## src/rtl/inexact_div16.sv

```systemverilog
// Sequential 16-by-8 restoring divider, one quotient bit per cycle, valid/ready on both sides.
// Define INEXACT_DIV_TRUNC_EN to skip the TRUNC_BITS low quotient bits (approximate, shorter latency).
module inexact_div16 #(
    parameter int unsigned TRUNC_BITS = 4
) (
    input  logic        clk,
    input  logic        rst_n,
    input  logic        in_valid,
    output logic        in_ready,
    input  logic [15:0] dividend,
    input  logic [7:0]  divisor,
    output logic        out_valid,
    input  logic        out_ready,
    output logic [15:0] quot,
    output logic [7:0]  rem,
    output logic        div_zero
);

`ifdef INEXACT_DIV_TRUNC_EN
    localparam int unsigned SKIP = TRUNC_BITS;
`else
    // TRUNC_BITS stays on the parameter list so overrides remain legal in the exact build
    localparam int unsigned SKIP = 0 * TRUNC_BITS;
`endif
    localparam int unsigned N    = 16 - SKIP;
    localparam logic [4:0]  LAST = 5'(N - 1);

    typedef enum logic [1:0] {IDLE, BUSY, DONE} state_t;

    state_t      state_q;
    logic [15:0] dvd_q;
    logic [7:0]  dvs_q;
    logic [7:0]  r_q;
    logic [14:0] qw_q;
    logic [4:0]  cnt_q;
    logic        in_ready_q;
    logic        out_valid_q;
    logic [15:0] quot_q;
    logic [7:0]  rem_q;
    logic        dz_q;

    logic [8:0]  r_shift_d;
    logic        qbit_d;
    logic [7:0]  r_d;
    logic [15:0] qw_d;

    // The subtracted remainder is always below the divisor, so 8 bits hold it.
    always_comb begin
        r_shift_d = {r_q, dvd_q[15]};
        qbit_d    = (r_shift_d >= {1'b0, dvs_q});
        r_d       = qbit_d ? 8'(r_shift_d - {1'b0, dvs_q}) : r_shift_d[7:0];
        qw_d      = {qw_q, qbit_d};
    end

    always_ff @(posedge clk) begin
        if (!rst_n) begin
            state_q     <= IDLE;
            dvd_q       <= '0;
            dvs_q       <= '0;
            r_q         <= '0;
            qw_q        <= '0;
            cnt_q       <= '0;
            in_ready_q  <= 1'b1;
            out_valid_q <= 1'b0;
            quot_q      <= '0;
            rem_q       <= '0;
            dz_q        <= 1'b0;
        end else begin
            case (state_q)
                IDLE: begin
                    if (in_valid) begin
                        dvd_q      <= dividend;
                        dvs_q      <= divisor;
                        r_q        <= '0;
                        qw_q       <= '0;
                        cnt_q      <= '0;
                        in_ready_q <= 1'b0;
                        if (divisor == 8'd0) begin
                            quot_q      <= '1;
                            rem_q       <= dividend[7:0];
                            dz_q        <= 1'b1;
                            out_valid_q <= 1'b1;
                            state_q     <= DONE;
                        end else begin
                            state_q <= BUSY;
                        end
                    end
                end
                BUSY: begin
                    dvd_q <= {dvd_q[14:0], 1'b0};
                    r_q   <= r_d;
                    qw_q  <= qw_d[14:0];
                    cnt_q <= cnt_q + 5'd1;
                    if (cnt_q == LAST) begin
                        // Only N quotient bits were produced; align them to the top.
                        quot_q      <= qw_d << SKIP;
                        rem_q       <= r_d;
                        dz_q        <= 1'b0;
                        out_valid_q <= 1'b1;
                        state_q     <= DONE;
                    end
                end
                DONE: begin
                    if (out_ready) begin
                        out_valid_q <= 1'b0;
                        in_ready_q  <= 1'b1;
                        state_q     <= IDLE;
                    end
                end
                default: begin
                    state_q <= IDLE;
                end
            endcase
        end
    end

    assign in_ready  = in_ready_q;
    assign out_valid = out_valid_q;
    assign quot      = quot_q;
    assign rem       = rem_q;
    assign div_zero  = dz_q;

endmodule

```

## config.mk

```make
export PLATFORM = asap7
export DESIGN_NAME = inexact_div16
export DESIGN_NICKNAME = d
export VERILOG_FILES = /design/src/rtl/inexact_div16.sv
export SDC_FILE = /design/constraint.sdc
export NUM_CORES = 1
export LEC_CHECK = 0
export ABC_AREA = 1
export BUFFER_PORTS_ARGS = -buffer_cell BUFx2_ASAP7_75t_R
export CAP_MARGIN = 20
export CORE_UTILIZATION = 48
export CORNER = BC
export CTS_CLUSTER_DIAMETER = 30
export DETAILED_ROUTE_END_ITERATION = 10
export GPL_TIMING_DRIVEN = 0
export PLACE_DENSITY = 0.71
export SETUP_SLACK_MARGIN = 15.0
export SKIP_LAST_GASP = 1
export SLEW_MARGIN = 10
export SYNTH_ARGS = -nofsm -noshare
export SYNTH_HDL_FRONTEND = slang
export SYNTH_SLANG_ARGS = --single-unit
```

## constraint.sdc

```tcl
# times in ps, capacitances in fF
create_clock -name clk -period 510 [get_ports clk]
set_input_delay 76.5 -clock clk [delete_from_list [all_inputs] [get_ports clk]]
set_output_delay 76.5 -clock clk [all_outputs]
set_load 10 [all_outputs]
```

### After elaboration in Yosys (flattened, before gate mapping)

Cells that the tools add are included.

* register bits after elaboration: 81
* output and inout port bits: 27
* logic and storage cells: 64

* add/sub/neg operators: 2
* order comparisons: 1
* eq/ne operators: 7
* multiplexer cells: 32
* reductions and logical operators: 11

Operators by type and width (count)
* 2-to-1 mux 16 bit: 4
* one-hot mux 16 bit (2 select lines): 2
* 2-to-1 mux 8 bit: 5
* one-hot mux 8 bit (2 select lines): 2
* one-hot mux 15 bit (2 select lines): 1
* 2-to-1 mux 15 bit: 1
* one-hot mux 5 bit (2 select lines): 1
* >= comparator 9 x 8 -> 1 bit: 1
* zero test 8 bit: 1
* 2-to-1 mux 2 bit: 4
* != test 2 bit (second input constant): 4
* subtractor 8 bit: 1
* 2-to-1 mux 1 bit: 7
* one-hot mux 2 bit (3 select lines): 1
* AND reduction 3 bit: 2
* adder 5 x 1 -> 5 bit (second input constant): 1
* equality test 5 x 4 -> 1 bit (second input constant): 1
* 2-to-1 mux 5 bit: 1
* AND reduction 5 bit: 1
* one-hot mux 1 bit (2 select lines): 2
* AND reduction 2 bit: 2
* AND reduction 4 bit: 1
* nonzero test 2 bit: 2
* one-hot mux 1 bit (3 select lines): 1
* other kinds (4): 4

### Depth between registers and ports, before layout

Gate-level depths: netlist of run 1.

* depth in word-level cells: 4
* depth in mapped cells: 10
* depth with buffers taken out: 10

### Least setup slack after synthesis of run 1

OpenSTA, ideal clock, no wires.

* path kind: input to register
* start: input in_valid
* end: register rem_q[6] (netlist: rem[6])
* setup time: 15.1 ps
* arrival time: 203.9 ps
* data required time: 494.9 ps
* slack: 291.0 ps
* stages: 8
* path buffers: 1
* cell sequence: INVx1 > AND3x2 > NOR2x2 > NAND2x1 > NOR2x2 > BUFx3 > AND2x2 > AOI21x1

* cells in the longest elaborated chain, start to end: 2

Ends and longest elaborated chain
* start, declared: line 8 `input logic in_valid,`
* != test 2 bit (no source line)
* AND reduction 4 bit (no source line)
* end signal, assigned: line 80 `rem_q <= dividend[7:0];`
* end signal, assigned: line 97 `rem_q <= r_d;`
* end, declared: line 39 `logic [7:0] rem_q;`

No other way between the ends.
A chain may end at the register's enable or synchronous reset.

### Worst setup path in the final report of run 1

* start: register r_q[3]
* end: register rem_q[4] (netlist: rem[4])

* cells in the longest elaborated chain, start to end: 4

Ends and longest elaborated chain
* start, declared: line 33 `logic [7:0] r_q;`
* start signal, assigned: line 91 `r_q <= r_d;`
* subtractor 8 bit or >= comparator 9 x 8 -> 1 bit (tied branches): line 51, 50
* 2-to-1 mux 8 bit *: line 51 `r_d = qbit_d ? 8'(r_shift_d - {1'b0, dvs_q}) : r_shift_d[7:0];`
* 2-to-1 mux 8 bit *: line 94 `if (cnt_q == LAST) begin`
* one-hot mux 8 bit (2 select lines) *: line 69 `case (state_q)`

Every way passes the cells marked *; elsewhere a longest branch is shown, timed or not. The select of a mux whose other input is x is not followed.

==> flow_summary.yaml, run 1 <==
outcome:
  run_status: "complete, no violations"
cts:
  numCtsBuffers: 9
  cts_tree: "built"
  clock_sinks: 81
  cts_root_buffer: "BUFx4"
  cts_setup_buffers: 0
  htree_levels: 3
  clk_latency_ps: 51
  cts_buffer_depth: 2
  cts_resized: 0
  hold_buffers: 0
  clk_pin_slew_ps: 21
timing:
  fin_crit_ps: 228
  period_share_pct: 44.7
  drv_slew: 0
  hold-worst-slack_ps: 40.9
  clock.fmax_mhz: 4390
  relSlewSlack_pct: 75.8
  hold_viol: 0
  fin_tns_setup_ps: 0
  fin_ws_ps: 282
  worst_slew_pin_slew_ps: 77.3
  rsz0062_at_grt: "no"
  setup_viol: 0
  finClkSkew_ps: 4.34
setup_path:
  path_max_fanout: 8
  path_class: "flop to flop"
  cp.arrival_ps: 276
  start_kind: "flop"
  worstSetupEndpointType: "flop"
  critPathRequiredTime_ps: 558
detailed_routing:
  wl_m2_um: 496
  drt_iter0_drc: 96
  dr_wl_m3_um: 621
  vias_per_cell: 6.75
  drc: 0
  routedWlPerCell_um: 1.85
  drt_pre_antenna_iters: 4
  routed-wl-m4_um: 78
  routed-via-count: 4506
  antenna_left: 0
  finalWirelength_mm: 1.24
synth:
  syn_area_um2: 64.0
  synth_cell_type_count: 36
  syn_inst: 515
  yosysTopAreaCell: "DFFHQNx1"
  seq_area_frac_synth_pct: 36.9
  synth_seq_cells: 81
  yosys-top-cells-area: "DFFHQNx1, OA21x2, AOI21x1"
  synth_top_area_share_pct: 36.9
  synth_fp_nets: 544
  ys_warn_count: 1
  synth.avg_cell_area_um2: 0.124
hold_path:
  hold_path.class: "flop to flop"
floorplan:
  coreArea_um2: 130
  die_x_um: 13.6
  initial_core_util_pct: 49.1
  ios: 55
  die_h_um: 13.6
  rows: 42
  die_area_um2: 184
global_route:
  grt-ovfl-total: 0
  grtUsagem3_pct: 17.7
  m2_usage_pct: 19.7
  grt_use_total_pct: 8.75
  grt_pass1_wl_mm: 2.01
  grt_busiest_layer: "M2"
  grt_use_m4_pct: 1.99
  grt_max_degree: 16
  grt_pass1_vias: 4245
flow_run:
  maxCapViolations: 0
placement:
  place.gp.congestion: 0.534
  preCtsSetupSlack_ps: 261
  io_buffer_count: 53
  dp_hpwl_um: 951
layout:
  area_growth_pct: 13.3
  fillers: 688
  nets: 608
  drive_above_1_share_pct: 36.5
  antenna_cells: 0
power:
  power_density_nw_per_um2: 19900
  peakVddDrop_mv: 6.14
  p_leak_nw: 44.5
  power.total_w: 0.00145
## power by group
| part | switching [W] | total [W] | internal, W |
|---|---|---|---|
| combinational | 0.000515 | 0.000831 | 0.000316 |
| sequential | 0.0000511 | 0.000435 | 0.000384 |
| clock | 0.0000987 | 0.000180 | 0.0000813 |
## kinds of logic (layout without fill, tap and decap cells)
group / count (synthesis) / after routing / share of synthesized area [%]
adders and majority gates: 1 / 1 / 0.319
xor gates and xnor gates: 19 / 19 / 4.83
and+or+nand+nor: 132 / 132 / 19.4
DFF: 81 / 81 / 36.9
buffers and inverters: 112 / 181 / 9.45
AOI/OAI and AO/OA: 170 / 170 / 29.2
## placed cells by master (no fill, tap or decap), types with 2 or more instances in the layout
cell and instances:
AO32x1 15, XOR2x1 2, BUFx6f 2, NAND3x1 2, BUFx4f 2, AOI211x1 8, BUFx2 73, AOI21x1 38
NOR2x1 47, DFFHQNx1 81, OA21x2 59, NOR2x2 7, INVx5 4, NAND2x1 31, OAI21x1 12, OR4x1 2
INVx2 3, AO21x1 32, XOR2x2 11, OA211x2 2, XNOR2x2 5, AND3x1 13, BUFx4 9, INVx1 80
AND2x2 24, BUFx3 4, NAND2x2 3
## final timing paths
| path | startpoint | endpoint | slack, ps | cells after the start |
|---|---|---|---|---|
| min | div_zero$_SDFFE_PN0P_ | div_zero$_SDFFE_PN0P_ | 41 | 1 |
| max | r_q[3]$_SDFFE_PN0P_ | rem[4]$_SDFFE_PN0P_ | 282 | 10 |
| max reg2reg | r_q[3]$_SDFFE_PN0P_ | rem[4]$_SDFFE_PN0P_ | 282 | 10 |
| min reg2reg | div_zero$_SDFFE_PN0P_ | div_zero$_SDFFE_PN0P_ | 41 | 1 |
## synthesized netlist by cell type
cell and n:
BUFx4f 1, NAND2x1 31, BUFx2 20, XOR2x1 2
OAI22x1 1, NOR2x1 47, INVx2 3, XNOR2x1 1
AND3x2 1, FAx1 1, XOR2x2 11, BUFx3 4
OR4x1 2, OAI21x1 12, AO221x1 1, BUFx6f 2
XNOR2x2 5, NAND3x1 2, AOI221x1 1, AO21x1 32
OA21x2 59, AOI211x1 8, AO32x1 15, NOR2x2 7
INVx3 1, AOI21x1 38, AND3x1 13, INVx4 1
AND2x2 24, INVx1 80, NOR3x1 1, AOI22x1 1
DFFHQNx1 81, NAND2x2 3, OA211x2 2, OR3x1 1
## critical path, cell delays in order (launching register included)
cell and delay (ps):
DFFHQNx1 56, INVx1 24, NOR2x1 15, INVx1 12, OAI21x1 14, OAI21x1 9, AOI21x1 11, NAND3x1 38
NOR2x1 17, NOR2x1 19, AOI21x1 9
## sequential cells by signal, summed over array words and instances (netlist names)
name,count
dvs_q,8
out_valid,1
cnt_q,5
r_q,8
state_q,2
dvd_q,16
quot,16
rem,8
in_ready,1
div_zero,1
qw_q,15
## cell type report
| cell class | instances | area, µm² | area share (%) |
|---|---|---|---|
| plain buffers | 27 | 2.22 | 3.05 |
| clock buffers | 11 | 1.47 | 2.03 |
| clock inverters | 5 | 0.729 | 1.00 |
| inverters | 85 | 3.83 | 5.29 |
| multi-input cells | 322 | 34.4 | 47.4 |
| flip-flops and latches | 81 | 23.6 | 32.6 |
| well taps | 84 | 2.45 | 3.38 |
| repair buffers | 53 | 3.86 | 5.33 |
## per-layer routing
metal | vias to the layer above | share of wire, %
M7 | - | 0
M1 | 1795 | -
M2 | 2452 | 40
M6 | 0 | 0
M3 | 209 | 50
M5 | 0 | 3.5
M4 | 50 | 6.3
## per-stage QoR
step / cells / util (%) / area (µm²)
finish: 668 / 55.6 / 72.6
global route: 668 / 55.6 / 72.6
CTS: 668 / 55.6 / 72.6
detailed placement: 652 / 53.9 / 70.3
global placement: 652 / 53.9 / 70.3
floorplan: 515 / - / 64.0
(Power assumes the default switching activity.)
==> run 2: changes to the inputs <==
ABC_AREA = 0   (was 1)
clock period = 234 ps   (was 510 ps; I/O delays follow)
==> flow_summary.yaml, run 2 <==
timing:
  fin_crit_ps: 228
  worst_slew_pin_slew_ps: 53.5
  finClkSkew_ps: 2.91
  rsz0062_at_grt: "yes"
  clock.fmax_mhz: 4390
  drv_slew: 0
  period_share_pct: 97.3
  hold_viol: 0
  hold-worst-slack_ps: 7.42
  setup_viol: 0
  fin_tns_setup_ps: 0
  relSlewSlack_pct: 83.3
power:
  pwr-share-clk_pct: 30.3
  power.total_w: 0.00123
  pwr-share-seq_pct: 45.6
  combPwrFrac_pct: 24.1
  p_leak_nw: 48.5
  swShare_pct: 27.8
  power_density_nw_per_um2: 17200
  power.switching_w: 0.000342
  p_int_w: 0.000888
  peakVddDrop_mv: 9.14
layout:
  area_growth_pct: 17.2
  antenna_cells: 0
  final_cell_mix: "BUFx2, DFFHQNx1, INVx1"
  final_core_util_pct: 57.5
  final_cells: 639
  drive_above_1_share_pct: 48.3
  nets: 582
  fillers: 678
  final_common_cell: "BUFx2"
floorplan:
  ios: 55
  die_area_um2: 176
  initial_core_util_pct: 49.1
  die_x_um: 13.3
  coreArea_um2: 124
  die_h_um: 13.3
  rows: 41
setup_path:
  path_common_cell: "MAJx2"
  worstSetupEndpointType: "flop"
  cp_slowest_cell: "DFFHQNx1"
  crit_family: "simple AND/OR/NAND/NOR gates"
  critPathRequiredTime_ps: 273
  cp_num_buf_inv: 1
  path_max_fanout: 4
  cp.arrival_ps: 267
  path_class: "flop to flop"
  r2r_setup_slack_ps: 6
  slowest_delay_ps: 41
  start_kind: "flop"
  crit_chain: "INVx1 > AND2x2 > FAx1 > MAJx2 > MAJx2 > XNOR2x2 > OR5x1 > AND4x1 > AOI21x1"
synth:
  synth.avg_cell_area_um2: 0.132
  syn_area_um2: 61.0
  syn_inst: 464
  synth_top_area_share_pct: 38.7
  seq_area_frac_synth_pct: 38.7
  synth_fp_nets: 493
  ys_warn_count: 1
  postSynth.asyncResetShare_pct: 0
  synth_ff_type: "DFFHQNx1"
  yosys-top-cells-area: "DFFHQNx1, OA211x2, AND2x2"
  synth_cell_type_count: 40
  synth_common_cells: "DFFHQNx1, INVx1, OA211x2"
  synth.most_common_cell: "DFFHQNx1"
  yosysTopAreaCell: "DFFHQNx1"
  synth_seq_cells: 81
detailed_routing:
  routedWlPerCell_um: 2.01
  antenna_left: 0
  drt_iter0_drc: 93
  drt_pre_antenna_iters: 4
  drc: 0
  vias_per_cell: 7.13
  routed-via-count: 4558
  finalWirelength_mm: 1.28
global_route:
  grt_pass1_vias: 4218
  grt_max_degree: 13
  grtUsagem3_pct: 17.1
  grt_busiest_layer: "M2"
  grt_use_m4_pct: 2.04
  grt-ovfl-total: 0
  m2_usage_pct: 21.4
  grt_use_total_pct: 8.88
  grt_pass1_wl_mm: 2.02
cts:
  hold_buffers: 0
  clock_sinks: 81
  htree_levels: 3
  clk_pin_slew_ps: 19
  cts_buffer_depth: 2
  cts_root_buffer: "BUFx4"
  clk_latency_ps: 47
  numCtsBuffers: 9
  cts_tree: "built"
hold_path:
  hold_path.class: "input pin to flop"
placement:
  dp_hpwl_um: 939
  place.gp.congestion: 0.559
  io_buffer_count: 54
  numPlacedInstances: 600
flow_run:
  maxCapViolations: 0
outcome:
  run_status: "complete, no violations"
==> run 2: cell types whose count changed after synthesis, moves of 10 or more <==
cell,previous run,this run
OR2x2,0,11
XOR2x2,11,1
NOR2x1,47,0
OR3x1,1,26
AND2x2,24,34
NAND2x1,31,19
OA21x2,59,21
AO21x1,32,20
AOI21x1,38,3
OA211x2,2,47
INVx1,80,65
==> run 2: worst paths after layout <==
kind	startpoint	endpoint	cells past startpoint
hold / removal	divisor[4]	dvs_q[4]$_SDFFE_PN0P_	2
setup reg to reg	dvs_q[0]$_SDFFE_PN0P_	rem[4]$_SDFFE_PN0P_	9
setup / recovery	dvs_q[0]$_SDFFE_PN0P_	rem[4]$_SDFFE_PN0P_	9
hold reg to reg	dvd_q[4]$_SDFFE_PN0P_	dvd_q[4]$_SDFFE_PN0P_	1
==> run 2: area by class of cell <==
cell class | instances | area (µm²) | share of cell area, %
repair buffers | 77 | 5.93 | 8.30
multi-input cells | 283 | 31.7 | 44.3
clock buffers | 14 | 1.81 | 2.53
plain buffers | 33 | 2.90 | 4.06
well taps | 82 | 2.39 | 3.34
clock inverters | 1 | 0.0729 | 0.102
inverters | 68 | 3.08 | 4.30
flip-flops and latches | 81 | 23.6 | 33.1
==> run 2: timing repair <==
item,in CTS,in global routing
resized for setup,5,3
setup buffers,12,9
endpoints found under the setup margin,29,26
pin swaps,4,7
gates cloned,2,1
==> run 2: cell families after synthesis <==
group / after synthesis / synth area share (%)
adder cells (fa/ha/maj): 4 / 0.979
buffers and inverters: 101 / 9.63
XOR/XNOR: 15 / 4.04
flip-flops: 81 / 38.7
AO/OA/AOI/OAI: 146 / 29.0
AND/OR/NAND/NOR: 117 / 17.6
==> run 2: routing by layer <==
layer  wire [µm]  share of wire, %  up-vias
M1             -                 -     1797
M2           516                40     2470
M3           614                48      248
M4           112               8.7       43
M5            40               3.1        0
M6             0                 0        0
M7             0                 0        -
==> run 2: through the flow <==
step | worst slack [ps] | cell area (µm²)
after floorplan | 6.69 | 61.1
after global placement | -2.09 | 67.4
after detailed placement | -4.01 | 67.4
after CTS | 8.15 | 70.6
after global routing | -0.0776 | 71.5
final | 6.36 | 71.5
==> run 2: power groups by stage <==
stage / sequential, W / clock (W) / combinational, W
after floorplan: 0.000580 / 0 / 0.000223
after global placement: 0.000581 / 0 / 0.000261
after detailed placement: 0.000581 / 0 / 0.000263
after CTS: 0.000561 / 0.000375 / 0.000285
after global routing: 0.000561 / 0.000391 / 0.000308
final: 0.000560 / 0.000373 / 0.000297
==> run 3: changes to the inputs <==
CORE_UTILIZATION = 40   (was 48)
PLACE_DENSITY = not set   (was 0.71)
PLACE_DENSITY_LB_ADDON = 0.15   (was not set)
TNS_END_PERCENT = 1   (was not set)
==> flow_summary.yaml, run 3 (synthesis results as in run 2) <==
layout:
  antenna_cells: 0
  nets: 562
  final_cells: 628
  final_common_cell: "DFFHQNx1"
  area_growth_pct: 14.9
  final_core_util_pct: 46.9
  drive_above_1_share_pct: 46.8
  final_cell_mix: "DFFHQNx1, BUFx2, INVx1"
setup_path:
  worstSetupEndpointType: "flop"
  slowest_delay_ps: 50
  cp.arrival_ps: 268
  path_max_fanout: 4
  crit_start: "dvd_q[15]$_SDFFE_PN0P_"
  start_kind: "flop"
  crit_chain: "AND2x4 > FAx1 > MAJx2 > MAJx2 > XNOR2x2 > OR5x1 > AND4x1 > AOI21x1"
  path_common_cell: "MAJx2"
  worstReg2RegEnd: "rem[4]$_SDFFE_PN0P_"
  reg2reg_depth: 8
  cp_slowest_cell: "DFFHQNx2"
  r2r_setup_slack_ps: 6
  critPathRequiredTime_ps: 274
  reg2reg_from: "dvd_q[15]$_SDFFE_PN0P_"
  path_class: "flop to flop"
hold_path:
  min_to: "dvs_q[4]$_SDFFE_PN0P_"
  holdPathStages: 2
  hold_start: "divisor[4]"
  hold_path.class: "input pin to flop"
placement:
  place.gp.congestion: 0.557
  numPlacedInstances: 608
  io_buffer_count: 54
  dp_hpwl_mm: 1.00
flow_run:
  maxCapViolations: 0
power:
  power_density_nw_per_um2: 17000
  peakVddDrop_mv: 3.78
  p_leak_nw: 46.0
outcome:
  run_status: "complete, no violations"
global_route:
  grt-ovfl-total: 0
  grt_pass1_vias: 4174
  grt_use_total_pct: 8.15
  grt_pass1_wl_mm: 2.11
  grt_max_degree: 15
cts:
  cts_buffer_depth: 2
  hold_buffers: 0
  clk_latency_ps: 49
  numCtsBuffers: 9
  clock_sinks: 81
  htree_levels: 3
  clk_pin_slew_ps: 20
  cts_tree: "built"
  cts_root_buffer: "BUFx4"
timing:
  relSlewSlack_pct: 82.1
  fin_tns_setup_ps: 0
  rsz0062_at_grt: "yes"
  hold_viol: 0
  drv_slew: 0
  fin_crit_ps: 228
  finClkSkew_ps: 2.91
  worst_slew_pin_slew_ps: 57.3
  setup_viol: 0
  period_share_pct: 97.5
  clock.fmax_mhz: 4380
floorplan:
  die_x_um: 14.4
  rows: 45
  die_h_um: 14.4
  ios: 55
  die_area_um2: 206
  coreArea_um2: 150
  initial_core_util_pct: 40.8
detailed_routing:
  routed-via-count: 4455
  finalWirelength_mm: 1.35
  vias_per_cell: 7.09
  drt_iter0_drc: 116
  drc: 0
  drt_pre_antenna_iters: 4
  routedWlPerCell_um: 2.16
  antenna_left: 0
==> run 3: cell type report <==
cell class | instances | area [µm²]
buffer | 33 | 2.86
clock buffer | 12 | 1.39
clock inverter | 4 | 0.598
fill | 812 | 79.5
inverter | 68 | 3.08
multi-input combinational | 282 | 31.6
sequential | 81 | 23.7
tap | 90 | 2.62
timing repair buffer | 58 | 4.29
==> run 3: report_power, final <==
| group | internal [W] | switching [W] | total, W | leakage (nW) |
|---|---|---|---|---|
| logic | 0.000129 | 0.000143 | 0.000272 | 31.2 |
| registers | 0.000545 | 0.0000156 | 0.000561 | 13.4 |
| clock network | 0.000155 | 0.000203 | 0.000358 | 1.39 |
==> run 3: through the flow <==
stage / power, W / worst slack, ps / hold WS, ps / cell area, µm²
3_3_place_gp: 0.000845 / -7.58 / 39.3 / 67.6
2_1_floorplan: 0.000803 / 6.69 / 38.2 / 61.0
4_1_cts: 0.00119 / 6.40 / 4.63 / 70.1
5_1_grt: 0.00122 / 0.363 / 3.77 / 70.1
6_report: 0.00119 / 5.91 / 6.56 / 70.1
3_5_place_dp: 0.000847 / -10.5 / 39.3 / 67.6
==> run 3: worst max-delay path by stage <==
stage,to,slack (ps)
6_report,rem[4]$_SDFFE_PN0P_,6
5_1_grt,rem[4]$_SDFFE_PN0P_,0.4
4_1_cts,rem[4]$_SDFFE_PN0P_,6
3_5_place_dp,rem[4]$_SDFFE_PN0P_,-10
3_3_place_gp,rem[4]$_SDFFE_PN0P_,-8
2_1_floorplan,rem[4]$_SDFFE_PN0P_,7
==> run 3: worst max-delay path: cells and delay by family (launching register included) <==
kind / cells / cell delay (ps)
flops: 1 / 50
compound gates: 1 / 9
simple gates: 3 / 67
xor+xnor: 1 / 29
fa+ha+maj: 3 / 63
==> run 3: timing repair <==
item,CTS,global route
resized for setup,6,3
endpoints found under the setup margin,31,32
pin swaps,1,1
setup buffers,4,0
==> run 3: routing by layer <==
metal  global-route usage (%)  wire, µm
M2                       19.7       578
M3                       15.0       622
M4                       2.15       110
M5                       3.03        43
M6                          0         0
M7                          0         0
